[src/rtl/clock_pkg.sv]
// Shared types and constants for the clock display output stage:
// shifter state encoding, 7-segment codes and segment bit positions.
package clock_pkg;

    typedef enum logic [1:0] {
        IDLE     = 2'd0,
        SHIFT_LO = 2'd1,
        SHIFT_HI = 2'd2,
        LATCH    = 2'd3
    } state_t;

    localparam int unsigned SEG_W  = 8;
    localparam int unsigned SEG_A  = 0;
    localparam int unsigned SEG_B  = 1;
    localparam int unsigned SEG_C  = 2;
    localparam int unsigned SEG_D  = 3;
    localparam int unsigned SEG_E  = 4;
    localparam int unsigned SEG_F  = 5;
    localparam int unsigned SEG_G  = 6;
    localparam int unsigned SEG_DP = 7;

    // Segment patterns {g,f,e,d,c,b,a}, active high
    localparam logic [6:0] SEG7_0     = 7'h3F;
    localparam logic [6:0] SEG7_1     = 7'h06;
    localparam logic [6:0] SEG7_2     = 7'h5B;
    localparam logic [6:0] SEG7_3     = 7'h4F;
    localparam logic [6:0] SEG7_4     = 7'h66;
    localparam logic [6:0] SEG7_5     = 7'h6D;
    localparam logic [6:0] SEG7_6     = 7'h7D;
    localparam logic [6:0] SEG7_7     = 7'h07;
    localparam logic [6:0] SEG7_8     = 7'h7F;
    localparam logic [6:0] SEG7_9     = 7'h6F;
    localparam logic [6:0] SEG7_BLANK = 7'h00;

endpackage

[src/rtl/display_shift_driver_if.sv]
// Core-to-display-driver bundle: frame request/data in, shift-chain pins out.
interface display_shift_driver_if #(
    parameter int unsigned NUM_DIGITS = 4
);
    logic                      start;
    logic [4*NUM_DIGITS-1:0]   digits_bcd;
    logic [NUM_DIGITS-1:0]     dp;
    logic                      blank_lead;
    logic                      busy;
    logic                      serial_out;
    logic                      clk_out;
    logic                      latch_out;

    modport master (
        output start, digits_bcd, dp, blank_lead,
        input  busy, serial_out, clk_out, latch_out
    );

    modport slave (
        input  start, digits_bcd, dp, blank_lead,
        output busy, serial_out, clk_out, latch_out
    );
endinterface

[src/rtl/bcd_to_seg7.sv]
// Combinational BCD digit plus decimal point to {dp,g,f,e,d,c,b,a}.
// Non-decimal codes blank the segments but keep the decimal point.
module bcd_to_seg7
    import clock_pkg::*;
(
    input  logic [3:0]       bcd,
    input  logic             dp,
    output logic [SEG_W-1:0] seg_c
);

    always_comb begin
        seg_c = '0;
        unique case (bcd)
            4'd0:    seg_c[SEG_G:SEG_A] = SEG7_0;
            4'd1:    seg_c[SEG_G:SEG_A] = SEG7_1;
            4'd2:    seg_c[SEG_G:SEG_A] = SEG7_2;
            4'd3:    seg_c[SEG_G:SEG_A] = SEG7_3;
            4'd4:    seg_c[SEG_G:SEG_A] = SEG7_4;
            4'd5:    seg_c[SEG_G:SEG_A] = SEG7_5;
            4'd6:    seg_c[SEG_G:SEG_A] = SEG7_6;
            4'd7:    seg_c[SEG_G:SEG_A] = SEG7_7;
            4'd8:    seg_c[SEG_G:SEG_A] = SEG7_8;
            4'd9:    seg_c[SEG_G:SEG_A] = SEG7_9;
            default: seg_c[SEG_G:SEG_A] = SEG7_BLANK;
        endcase
        seg_c[SEG_DP] = dp;
    end

endmodule

[src/rtl/display_shift_driver.sv]
// Encodes the HH:MM digits to 7-segment and shifts the frame MSB first into
// an external 74HC595-style chain, finishing with a storage latch pulse.
module display_shift_driver
    import clock_pkg::*;
#(
    parameter int unsigned NUM_DIGITS = 4,
    parameter int unsigned CLK_DIV    = 2
) (
    input logic                   clk,
    input logic                   reset,
    display_shift_driver_if.slave bus
);

    localparam int unsigned FRAME_W = NUM_DIGITS * SEG_W;
    localparam int unsigned BIT_W   = $clog2(FRAME_W);
    localparam int unsigned HP_W    = $clog2(CLK_DIV) + 1;
    localparam int unsigned TOP     = NUM_DIGITS - 1;

    logic [SEG_W-1:0]   seg_c [NUM_DIGITS];
    logic [FRAME_W-1:0] frame_c;

    state_t             state;
    logic [HP_W-1:0]    hp_cnt;
    logic [BIT_W-1:0]   bit_cnt;
    logic [FRAME_W-1:0] shreg;
    logic               busy;
    logic               serial_out;
    logic               clk_out;
    logic               latch_out;

    for (genvar i = 0; i < NUM_DIGITS; i++) begin : g_enc
        bcd_to_seg7 u_enc (
            .bcd   (bus.digits_bcd[4*i +: 4]),
            .dp    (bus.dp[i]),
            .seg_c (seg_c[i])
        );
    end

    // Digit i lands in byte i, so the leading digit is shifted out first
    always_comb begin
        frame_c = '0;
        for (int i = 0; i < NUM_DIGITS; i++) begin
            frame_c[i*SEG_W +: SEG_W] = seg_c[i];
        end
        if (bus.blank_lead && (bus.digits_bcd[4*TOP +: 4] == 4'd0)) begin
            frame_c[TOP*SEG_W +: SEG_DP] = '0;
        end
    end

    always_ff @(posedge clk) begin
        if (reset) begin
            state      <= IDLE;
            hp_cnt     <= '0;
            bit_cnt    <= '0;
            shreg      <= '0;
            busy       <= 1'b0;
            serial_out <= 1'b0;
            clk_out    <= 1'b0;
            latch_out  <= 1'b0;
        end else begin
            unique case (state)
                IDLE: begin
                    if (bus.start) begin
                        shreg      <= frame_c;
                        serial_out <= frame_c[FRAME_W-1];
                        hp_cnt     <= '0;
                        bit_cnt    <= '0;
                        busy       <= 1'b1;
                        state      <= SHIFT_LO;
                    end
                end
                SHIFT_LO: begin
                    if (hp_cnt == HP_W'(CLK_DIV - 1)) begin
                        hp_cnt  <= '0;
                        clk_out <= 1'b1;
                        state   <= SHIFT_HI;
                    end else begin
                        hp_cnt <= hp_cnt + HP_W'(1);
                    end
                end
                SHIFT_HI: begin
                    if (hp_cnt == HP_W'(CLK_DIV - 1)) begin
                        hp_cnt  <= '0;
                        clk_out <= 1'b0;
                        if (bit_cnt == BIT_W'(FRAME_W - 1)) begin
                            serial_out <= 1'b0;
                            latch_out  <= 1'b1;
                            state      <= LATCH;
                        end else begin
                            // Data changes together with the falling shift clock
                            shreg      <= {shreg[FRAME_W-2:0], 1'b0};
                            serial_out <= shreg[FRAME_W-2];
                            bit_cnt    <= bit_cnt + BIT_W'(1);
                            state      <= SHIFT_LO;
                        end
                    end else begin
                        hp_cnt <= hp_cnt + HP_W'(1);
                    end
                end
                LATCH: begin
                    if (hp_cnt == HP_W'(CLK_DIV - 1)) begin
                        hp_cnt    <= '0;
                        latch_out <= 1'b0;
                        busy      <= 1'b0;
                        state     <= IDLE;
                    end else begin
                        hp_cnt <= hp_cnt + HP_W'(1);
                    end
                end
                default: state <= IDLE;
            endcase
        end
    end

    assign bus.busy       = busy;
    assign bus.serial_out = serial_out;
    assign bus.clk_out    = clk_out;
    assign bus.latch_out  = latch_out;

endmodule
[src/flat_wrapper.sv]
// flat-port wrapper written by rule: the top's interface ports become plain ports
module display_shift_driver_flat import clock_pkg::*;
#(
    parameter int unsigned NUM_DIGITS = 4,
    parameter int unsigned CLK_DIV    = 2
)
  (clk, reset, bus_start, bus_digits_bcd, bus_dp, bus_blank_lead, bus_busy, bus_serial_out, bus_clk_out, bus_latch_out);
  display_shift_driver_if #(.NUM_DIGITS(NUM_DIGITS)) bus_i ();
  input logic clk;
  input logic reset;
  input wire logic [$bits(bus_i.start)-1:0] bus_start;
  input wire logic [$bits(bus_i.digits_bcd)-1:0] bus_digits_bcd;
  input wire logic [$bits(bus_i.dp)-1:0] bus_dp;
  input wire logic [$bits(bus_i.blank_lead)-1:0] bus_blank_lead;
  output wire logic [$bits(bus_i.busy)-1:0] bus_busy;
  output wire logic [$bits(bus_i.serial_out)-1:0] bus_serial_out;
  output wire logic [$bits(bus_i.clk_out)-1:0] bus_clk_out;
  output wire logic [$bits(bus_i.latch_out)-1:0] bus_latch_out;
  assign bus_i.start = bus_start;
  assign bus_i.digits_bcd = bus_digits_bcd;
  assign bus_i.dp = bus_dp;
  assign bus_i.blank_lead = bus_blank_lead;
  assign bus_busy = bus_i.busy;
  assign bus_serial_out = bus_i.serial_out;
  assign bus_clk_out = bus_i.clk_out;
  assign bus_latch_out = bus_i.latch_out;
  display_shift_driver #(.NUM_DIGITS(NUM_DIGITS), .CLK_DIV(CLK_DIV)) u_core (.clk(clk), .reset(reset), .bus(bus_i));
endmodule
[config.mk]
export PLATFORM = asap7
export DESIGN_NAME = display_shift_driver_flat
export DESIGN_NICKNAME = d
export VERILOG_FILES = /design/src/rtl/clock_pkg.sv /design/src/rtl/display_shift_driver_if.sv /design/src/rtl/bcd_to_seg7.sv /design/src/rtl/display_shift_driver.sv /design/src/flat_wrapper.sv
export SDC_FILE = /design/constraint.sdc
export NUM_CORES = 1
export LEC_CHECK = 0
export ABC_CLOCK_PERIOD_IN_PS = 370
export BUFFER_PORTS_ARGS = -buffer_cell BUFx2_ASAP7_75t_R
export CORE_ASPECT_RATIO = 0.8
export CORE_UTILIZATION = 30
export CORNER = WC
export CTS_CLUSTER_SIZE = 12
export DETAILED_ROUTE_END_ITERATION = 12
export PLACE_DENSITY = 0.53
export SYNTH_ARGS = -nofsm -noshare
export SYNTH_HDL_FRONTEND = slang
export SYNTH_SLANG_ARGS = --single-unit
[constraint.sdc]
# times in ps, capacitances in fF
create_clock -name clk -period 370 [get_ports clk]
set_input_delay 0 -clock clk [delete_from_list [all_inputs] [get_ports clk]]
set_output_delay 0 -clock clk [all_outputs]
set_load 1 [all_outputs]
==> run metrics, run 1 <==
Final GP Congestion between 0.5 and 0.6; outcome finished, violations left; chip height between 10 and 15 um; CP Launch Type register; Yosys reg bits between 40 and 50; Total GRT Usage 5.56%; die width approximately 15 um; DP HPWL 612 um; Mapped Area between 40 and 50 sq um; Starting Density ~31%; final hold vios 0; ANT nets after route 0; Inst Count DP about 430; leakage power 560 nW; first-pass detailed-route iteration total 4; final setup vio count 27; I/O Buffers 27; total core area approximately 140 sq um; DR vias 3197; headroom to the max-slew limit 65.7%; routed wire length 867 um; Post-Syn Nets approximately 360; largest net degree at the start of global routing 20; # diodes 0; share of cells above drive strength 1 between 40 and 50%; Power Total 0.274 mW; synthesized instance count between 300 and 400; Clock Tree Root BUFx4; Max VDD drop between 1000 and 1500 uV; grt total ovfl 0; post-synthesis area per instance ~0.13 sq um; crit end category register; fmax 2.56 GHz; clk buf depth 2; critical path type reg -> reg; Slew @ Worst Pin 110 ps; IO Pins 28; die area between 150 and 200 sq um; unique cell type count in the Yosys netlist 34; Detailed Route Iter0 Violations ~90; pwr dens about 5600 nW/um^2; most common cell after layout, fill and taps aside BUFx2; MaxCap Viol Count 0; Yosys warning total 1; unrepaired setup endpoints after global routing true; residual DRC count 0; Req. time, crit path roughly 430 ps; sequential fraction of the synthesis area between 30% and 40%; nets@finish 409; setup ws final -20.5 ps; vias per cell between 6 and 7; vias in the first global route 2957; Worst-Skew Late Latency ~84 ps; Setup Skew 4.94 ps; final setup TNS -363 ps; violated checks negative setup slack; row cnt 38; Area growth syn-to-layout 15.8%; CTS Buf Count 5; CTS tree built; Max FO, Critical Path 13; Tmin final 391 ps; Hold Path Class in -> reg; R2R depth 5; most frequent cells in the layout BUFx2 (69), DFFHQNx1 (44), AO21x1 (28); CTS sink count 44; htree depth 2; WL/cell between 1.5 and 2 um; Final Util roughly 36%; fin. max-slew vios 0; hold depth 5; post-route clock period utilization 106%; clk slew on worst S/H paths about 40 ps; Non-Filler Instances about 460; WP data arrival approximately 450 ps; first-pass GRT wire length 1410 um
==> cell usage after synthesis <==
master,n,area [sq um]
AO222x2,1,0.175
OA211x2,26,3.03
DFFHQNx1,44,12.8
AOI221x1,2,0.408
INVx1,26,1.14
AND4x1,2,0.204
AOI21x1,8,0.933
AOI211x1,16,2.80
OAI21x1,8,0.933
AND5x1,1,0.117
OR4x1,5,0.510
BUFx6f,4,0.583
BUFx2,31,2.26
BUFx4f,1,0.117
AO21x1,28,2.45
AO22x1,1,0.131
OA21x2,16,1.63
OR5x1,1,0.117
AO32x1,4,0.467
NOR3x1,1,0.160
OR2x6,1,0.175
OR3x1,19,1.66
OAI22x1,1,0.146
NAND3x1,2,0.321
XNOR2x2,5,0.802
BUFx12f,1,0.262
AO221x1,15,2.19
NOR2x1,15,1.31
NOR2x2,1,0.146
AND3x1,7,0.612
XOR2x2,1,0.160
AND2x2,17,1.49
OR2x2,3,0.262
NAND2x1,19,1.66
==> worst max-delay path: stages (launching register included) <==
cell	delay (ps)
DFFHQNx1	87
OR5x1	85
AND5x2	54
OR2x6	58
OA211x2	59
AOI211x1	22
==> where the power goes <==
part / internal [mW] / switching (mW) / total [mW]
registers: 0.123 / 0.00567 / 0.129
clock network: 0.0309 / 0.0368 / 0.0678
logic: 0.0399 / 0.0367 / 0.0770
total: 0.194 / 0.0791 / 0.274
==> flip-flops by register name (all words and copies together) (netlist names) <==
name                   cells
u_core.bus.serial_out      1
u_core.state               2
u_core.bus.latch_out       1
u_core.bus.busy            1
u_core.bus.clk_out         1
u_core.shreg              31
u_core.bit_cnt             5
u_core.hp_cnt              2
==> path summary, 6_finish.rpt <==
| check | start | endpoint | slack (ps) |
|---|---|---|---|
| worst min-delay path | bus_dp[0] | u_core.shreg[7]$_SDFFE_PP0P_ | 3 |
| worst max-delay path | u_core.bit_cnt[2]$_SDFFE_PP0P_ | u_core.shreg[17]$_SDFFE_PP0P_ | -21 |
| worst max register to register | u_core.bit_cnt[2]$_SDFFE_PP0P_ | u_core.shreg[17]$_SDFFE_PP0P_ | -21 |
| worst min register to register | u_core.shreg[21]$_SDFFE_PP0P_ | u_core.shreg[21]$_SDFFE_PP0P_ | 85 |
==> cells by family (layout without fill, tap and decap cells) <==
| group | count (synthesis) | in the layout | share of synthesized area (%) |
|---|---|---|---|
| DFF | 44 | 44 | 30.4 |
| and+or+nand+nor | 94 | 96 | 20.7 |
| xor gates and xnor gates | 6 | 6 | 2.28 |
| AOI/OAI and AO/OA | 126 | 126 | 36.2 |
| buffers and inverters | 63 | 114 | 10.3 |
==> final cells by class <==
type,count,area [sq um]
clock buffers,7,0.787
clock inverters,1,0.0729
fillers,672,86.9
inverters,26,1.15
multi-input cells,228,25.6
flip-flops and latches,44,12.8
well taps,76,2.22
repair buffers,80,6.24
==> repair_timing <==
action | in CTS | in global routing
hold endpoints to repair | 14 | 1
setup endpoints to repair | 26 | 34
hold buffers | 11 | 1
gates resized for setup | 8 | 4
pin swaps | 4 | 4
gates cloned | 1 | 1
setup buffers | 3 | 3
==> per-layer routing <==
layer	wire length [um]	track usage (%)	vias to the layer above
M1	-	-	1305
M2	387	14.1	1747
M3	404	10.1	124
M4	58	1.87	21
M5	16	1.08	0
M6	0	0	0
M7	0	0	-
==> stage by stage <==
stage                     instance area (sq um)  hold WS, ps  setup slack (ps)
after floorplan                            42.5         43.6             -47.7
after global placement                     46.1         61.0             -23.8
after detailed placement                   46.1         59.6             -22.4
after CTS                                  48.3        0.918             -19.4
after global routing                       48.9         2.79             -31.2
final                                      48.9         2.90             -20.5
(Power assumes the default switching activity.)
==> run 2: changes to the inputs <==
ABC_AREA = 1   (was default)
PLACE_DENSITY = 0.54   (was 0.53)
==> run 2 against run 1 <==
  * The flow now finishes without violations
  * Area after synthesis down 6.9%
  * Design area down 0.72%
  * Clock skew up 1.4 ps
  * Sequential share of layout area up 0.19 points
==> run metrics, run 2 <==
most frequent cell after synthesis AO21x1; IO Pins 28; Power Total 0.258 mW; Post-Syn Nets 352; CTS tree built; pwr dens ~5300 nW/um^2; Yosys reg bits 44; WP data arrival 430 ps; Fillers between 600 and 700; clk slew on worst S/H paths 43 ps; Hold Path Class in -> reg; post-synthesis area per instance 0.120 sq um; Tmin final between 300 and 400 ps; crit-path cells BUFx3, AND3x2, AOI21x1, BUFx5, AO21x1, AOI21x1; sequential fraction of the synthesis area roughly a third; nets@finish 436; Clock Tree Root BUFx4; Top FF cell, synth DFFHQNx1; largest registers u_core.shreg: 31 flops, u_core.bit_cnt: 5 flops; Setup Skew between 6 and 7 ps; MaxCap Viol Count 0; Synth area leader DFFHQNx1; hold depth 5; Synth area leaders DFFHQNx1 (33%), AOI21x1 (12%), AO21x1 (10%); fin. max-slew vios 0; # diodes 0; die area around 180 sq um; chip height approximately 12 um; Worst-Skew Late Latency 85 ps; CP max stage cell DFFHQNx1; CP Launch Type register; first-pass detailed-route iteration total 2; critical path type reg -> reg; share of cells above drive strength 1 36.1%; vias per cell slightly above 6; Starting Density a little over 30%; Synth top cells by count AO21x1 (45), DFFHQNx1 (44), AOI21x1 (42), INVx1 (38), NOR2x1 (33); outcome complete, no violations; Place WS roughly 6.5 ps; headroom to the max-slew limit between 50% and 60%; CP most frequent cell AOI21x1; unrepaired setup endpoints after global routing true; Mapped Area just under 40 sq um; CTS sink count 44; Final Instance Area 48.5 sq um; CTS Buf Count 5; final setup TNS 0 ps; vias in the first global route between 2000 and 3000; Max VDD drop roughly 1700 uV; WL/cell 1.53 um; Detailed Route Iter0 Violations 29; die width ~15 um; crit end category register; I/O Buffers 27; share of Yosys cell area claimed by the top area cell type between 30% and 40%; Req. time, crit path 435 ps; most frequent cells in the layout BUFx2 (80), AO21x1 (45), DFFHQNx1 (44); Max FO, Critical Path 16; largest net degree at the start of global routing 34; most common cell after layout, fill and taps aside BUFx2; Total GRT Usage 5.18%; Most flops, register u_core.shreg; R2R depth 6; Slew @ Worst Pin 143 ps; total core area 127 sq um; Area after DPL 44.3 sq um; htree depth 2; ANT nets after route 0; row cnt 37; DR vias between 3000 and 4000; residual DRC count 0; final hold vios 0; Hold Path End u_core.shreg[28]$_SDFFE_PP0P_; fmax 2.74 GHz; DP HPWL about 540 um; Area growth syn-to-layout 23.5%; leakage power 545 nW; Crit path buffers/inverters 2; worst reg2reg startpoint u_core.state[0]$_SDFFE_PP0P_; unique cell type count in the Yosys netlist 29; Largest register FFs 31; flop-to-flop setup slack just under 5 ps; setup ws final 4.95 ps; Yosys warning total 1; post-route clock period utilization between 90% and 100%; Final GP Congestion approximately 0.55; Synth async-reset ratio 0%; first-pass GRT wire length approximately 1200 um; FF-to-FF End u_core.shreg[4]$_SDFFE_PP0P_; synthesized instance count 328; routed wire length around 750 um; grt total ovfl 0; Hold Path Origin bus_blank_lead; final setup vio count 0; critical path's largest stage delay 104 ps; clk buf depth 2; CP top delay family flip-flops
run 2: timing repair:
action / 4_1_cts / 5_1_grt
hold buffers: 31 / 1
pin swaps: 1 / 4
setup buffers: 1 / 8
gates cloned: 0 / 1
resized for setup: 0 / 8
setup endpoints to repair: 1 / 33
endpoints found under the hold margin: 24 / 1
run 2: through the flow:
stage	hold WS, ps	utilization [%]	instances
2_1_floorplan	11.1	-	328
3_3_place_gp	42.2	34.8	437
3_5_place_dp	41.7	34.8	437
4_1_cts	0.442	37.2	477
5_1_grt	0.471	38.1	487
6_report	0.553	38.1	487
run 2: logic make-up (layout without fill, tap and decap cells):
family | Yosys count | count (layout) | synth area share, %
compound gates | 138 | 138 | 38.1
xor+xnor | 2 | 2 | 0.817
buf+inv | 59 | 144 | 8.46
flops | 44 | 44 | 32.7
simple gates | 85 | 85 | 20.0
run 2: worst register-to-register path, stage delays in order, from the launching register on:
cell and delay [ps]:
DFFHQNx1 104, BUFx3 40, AND3x2 48, AOI21x1 29
BUFx5 60, AO21x1 47, AOI21x1 19
run 2: how the worst max path moves through the flow:
stage                                  from                                 end  slack [ps]  depth (start not counted)
2_1_floorplan  u_core.state[1]$_SDFFE_PP0P_       u_core.shreg[25]$_SDFFE_PP0P_         -33                          9
3_3_place_gp   u_core.state[1]$_SDFFE_PP0P_  u_core.bus.serial_out$_SDFFE_PP0P_           9                          6
3_5_place_dp   u_core.state[1]$_SDFFE_PP0P_  u_core.bus.serial_out$_SDFFE_PP0P_           7                          6
4_1_cts        u_core.state[1]$_SDFFE_PP0P_       u_core.shreg[23]$_SDFFE_PP0P_           2                          6
5_1_grt        u_core.state[1]$_SDFFE_PP0P_        u_core.shreg[3]$_SDFFE_PP0P_          -4                          9
6_report       u_core.state[0]$_SDFFE_PP0P_        u_core.shreg[4]$_SDFFE_PP0P_           5                          6
run 2: cell type report:
type / instances / area (sq um) / area share, %
flip-flops and latches: 44 / 12.8 / 26.4
inverters: 42 / 1.91 / 3.94
clock buffers: 5 / 0.510 / 1.05
repair buffers: 94 / 7.76 / 16.0
well taps: 74 / 2.16 / 4.45
multi-input cells: 225 / 23.1 / 47.7
clock inverters: 3 / 0.219 / 0.451
run 2: routing by layer:
| metal | routed length, um | part of all wire (%) | track usage (%) |
|---|---|---|---|
| M6 | 0 | 0 | 0 |
| M5 | 17 | 2.3 | 1.20 |
| M4 | 43 | 5.8 | 1.61 |
| M7 | 0 | 0 | 0 |
| M3 | 329 | 44 | 9.48 |
| M2 | 355 | 48 | 13.1 |
run 2: power breakdown:
| group | internal (mW) | switching [mW] | leakage [nW] |
|---|---|---|---|
| clock network | 0.0219 | 0.0387 | 11.4 |
| logic | 0.0347 | 0.0368 | 412 |
| registers | 0.121 | 0.00461 | 121 |
| total | 0.178 | 0.0801 | 545 |
==> run 3: changes to the inputs <==
PLACE_DENSITY = 0.51   (was 0.54)
==> run 3 against run 2 <==
  * Sequential power barely moved
  * Critical endpoint is now u_core.shreg[27]$_SDFFE_PP0P_
  * Sequential share of layout area rose by 0.78 points
  * Via count fell by 4.2%
  * Global-route usage fell by 0.11 points
  * Largest power group unchanged
==> run metrics, run 3 (synthesis gave the netlist of run 2 again) <==
outcome complete, no violations; Total GRT Usage between 5 and 6%; Largest register FFs 31; share of cells above drive strength 1 33.6%; M4 wire len 37 um; wl on M2 approximately 330 um; flop-to-flop setup slack between 10 and 15 ps; Final GP Congestion between 0.5 and 0.6; Area after DPL 43.9 sq um; MaxCap Viol Count 0; clk buf depth 2; Hold Path Class in -> reg; pwr dens 5380 nW/um^2; die area approximately 180 sq um; nets@finish approximately 420; Setup Skew around 5.9 ps; Area growth syn-to-layout 20.0%; Final Instance Area ~47 sq um; R2R depth 8; CP Launch Type register; final setup vio count 0; IO Pins 28; vias in the first global route just under 3000; routed wire length 715 um; first-pass GRT wire length between 1000 and 1500 um; Final Util roughly 37%; Tmin final between 300 and 400 ps; first-pass detailed-route iteration total 2; total core area ~130 sq um; hold depth 4; ANT nets after route 0; residual DRC count 0; die width between 10 and 15 um; FF-to-FF End u_core.shreg[27]$_SDFFE_PP0P_; clk slew on worst S/H paths between 30 and 40 ps; Clock Tree Root BUFx4; grt total ovfl 0; gr busiest metal M2; largest registers u_core.shreg: 31 flops, u_core.bit_cnt: 5 flops; fin. max-slew vios 0; M2 usage ~12%; Non-Filler Instances approximately 470; M3 usage just under 10%; row cnt 37; Starting Density a little under a third; Max FO, Critical Path 24; Hold Path Origin bus_digits_bcd[14]; most common cell after layout, fill and taps aside BUFx2; DR vias roughly 2900; Most flops, register u_core.shreg; I/O Buffers 27; WL/cell between 1.5 and 2 um; final hold vios 0; WP data arrival roughly 420 ps; CTS sink count 44; Detailed Route Iter0 Violations 64; CTS Buf Count 5; most frequent cells in the layout BUFx2 (73), AO21x1 (45), DFFHQNx1 (44); WL M3 333 um; vias per cell 6.10; Req. time, crit path 434 ps; M4 Use GR under 10%; Worst-Skew Late Latency 83 ps; Inst Count DP 434; fmax between 2 and 3 GHz; leakage power between 500 and 600 nW; chip height around 12 um; largest net degree at the start of global routing 34; post-route clock period utilization a little over nine tenths; Fillers about 640; # diodes 0; CTS tree built; worst reg2reg startpoint u_core.state[0]$_SDFFE_PP0P_; crit end category register; htree depth 2; headroom to the max-slew limit between 50% and 60%; Slew @ Worst Pin between 150 and 200 ps; DP HPWL 538 um; unrepaired setup endpoints after global routing true; Max VDD drop ~1600 uV; Hold Path End u_core.shreg[26]$_SDFFE_PP0P_; critical path type reg -> reg
==> run 3: changes by cell type in the layout (fill, tap and decap cells not counted), sizes merged <==
cell | previous run | this run
BUF | 99 | 85
==> run 3: metrics by stage <==
step                setup slack, ps  setup TNS (ps)  hold WS [ps]  total power [mW]
global placement               8.41               0          40.5             0.193
detailed placement             2.70               0          41.3             0.193
global route                  -1.50           -2.31          3.84             0.263
CTS                            1.25               0          1.22             0.255
finish                         13.3               0          1.31             0.253
floorplan                     -33.4            -562          11.1             0.182
==> run 3: layout make-up <==
cell class / instances / area, sq um / share of cell area [%]
clock buffers: 5 / 0.510 / 1.08
flip-flops and latches: 44 / 12.8 / 27.2
well taps: 74 / 2.16 / 4.58
multi-input cells: 225 / 23.2 / 49.3
inverters: 42 / 1.90 / 4.02
clock inverters: 3 / 0.219 / 0.464
repair buffers: 80 / 6.28 / 13.3
==> run 3: worst max-delay path, cell delays in order (launching register included) <==
cell and delay [ps]:
DFFHQNx1 110, NAND2x2 44, BUFx10 53, OAI21x1 27
NOR2x1 24, INVx1 24, NOR2x1 22, OAI21x1 17
INVx2 12
==> run 3: worst max path at each step <==
stage / slack (ps) / end / from
detailed placement: 3 / u_core.shreg[29]$_SDFFE_PP0P_ / u_core.state[1]$_SDFFE_PP0P_
global placement: 8 / u_core.shreg[29]$_SDFFE_PP0P_ / u_core.state[1]$_SDFFE_PP0P_
floorplan: -33 / u_core.shreg[25]$_SDFFE_PP0P_ / u_core.state[1]$_SDFFE_PP0P_
global route: -2 / u_core.shreg[3]$_SDFFE_PP0P_ / u_core.state[1]$_SDFFE_PP0P_
finish: 13 / u_core.shreg[27]$_SDFFE_PP0P_ / u_core.state[0]$_SDFFE_PP0P_
CTS: 1 / u_core.shreg[19]$_SDFFE_PP0P_ / u_core.state[1]$_SDFFE_PP0P_
==> run 3: timing repair <==
action,4_1_cts,5_1_grt
endpoints found under the hold margin,23,0
pin swaps,0,5
hold buffers,29,0
resized for setup,2,4
setup endpoints to repair,2,33
setup buffers,0,2
==> run 3: where the power goes <==
| part | internal, mW | switching (mW) |
|---|---|---|
| Sequential | 0.121 | 0.00468 |
| Clock | 0.0219 | 0.0378 |
| Combinational | 0.0318 | 0.0356 |
| Total | 0.175 | 0.0781 |
==> run 3: routing by layer <==
| metal | vias to the layer above | part of all wire [%] |
|---|---|---|
| M1 | 1244 | - |
| M2 | 1547 | 46 |
| M3 | 72 | 47 |
| M4 | 22 | 5.2 |
| M5 | 0 | 2.1 |
| M6 | 0 | 0 |
| M7 | - | 0 |
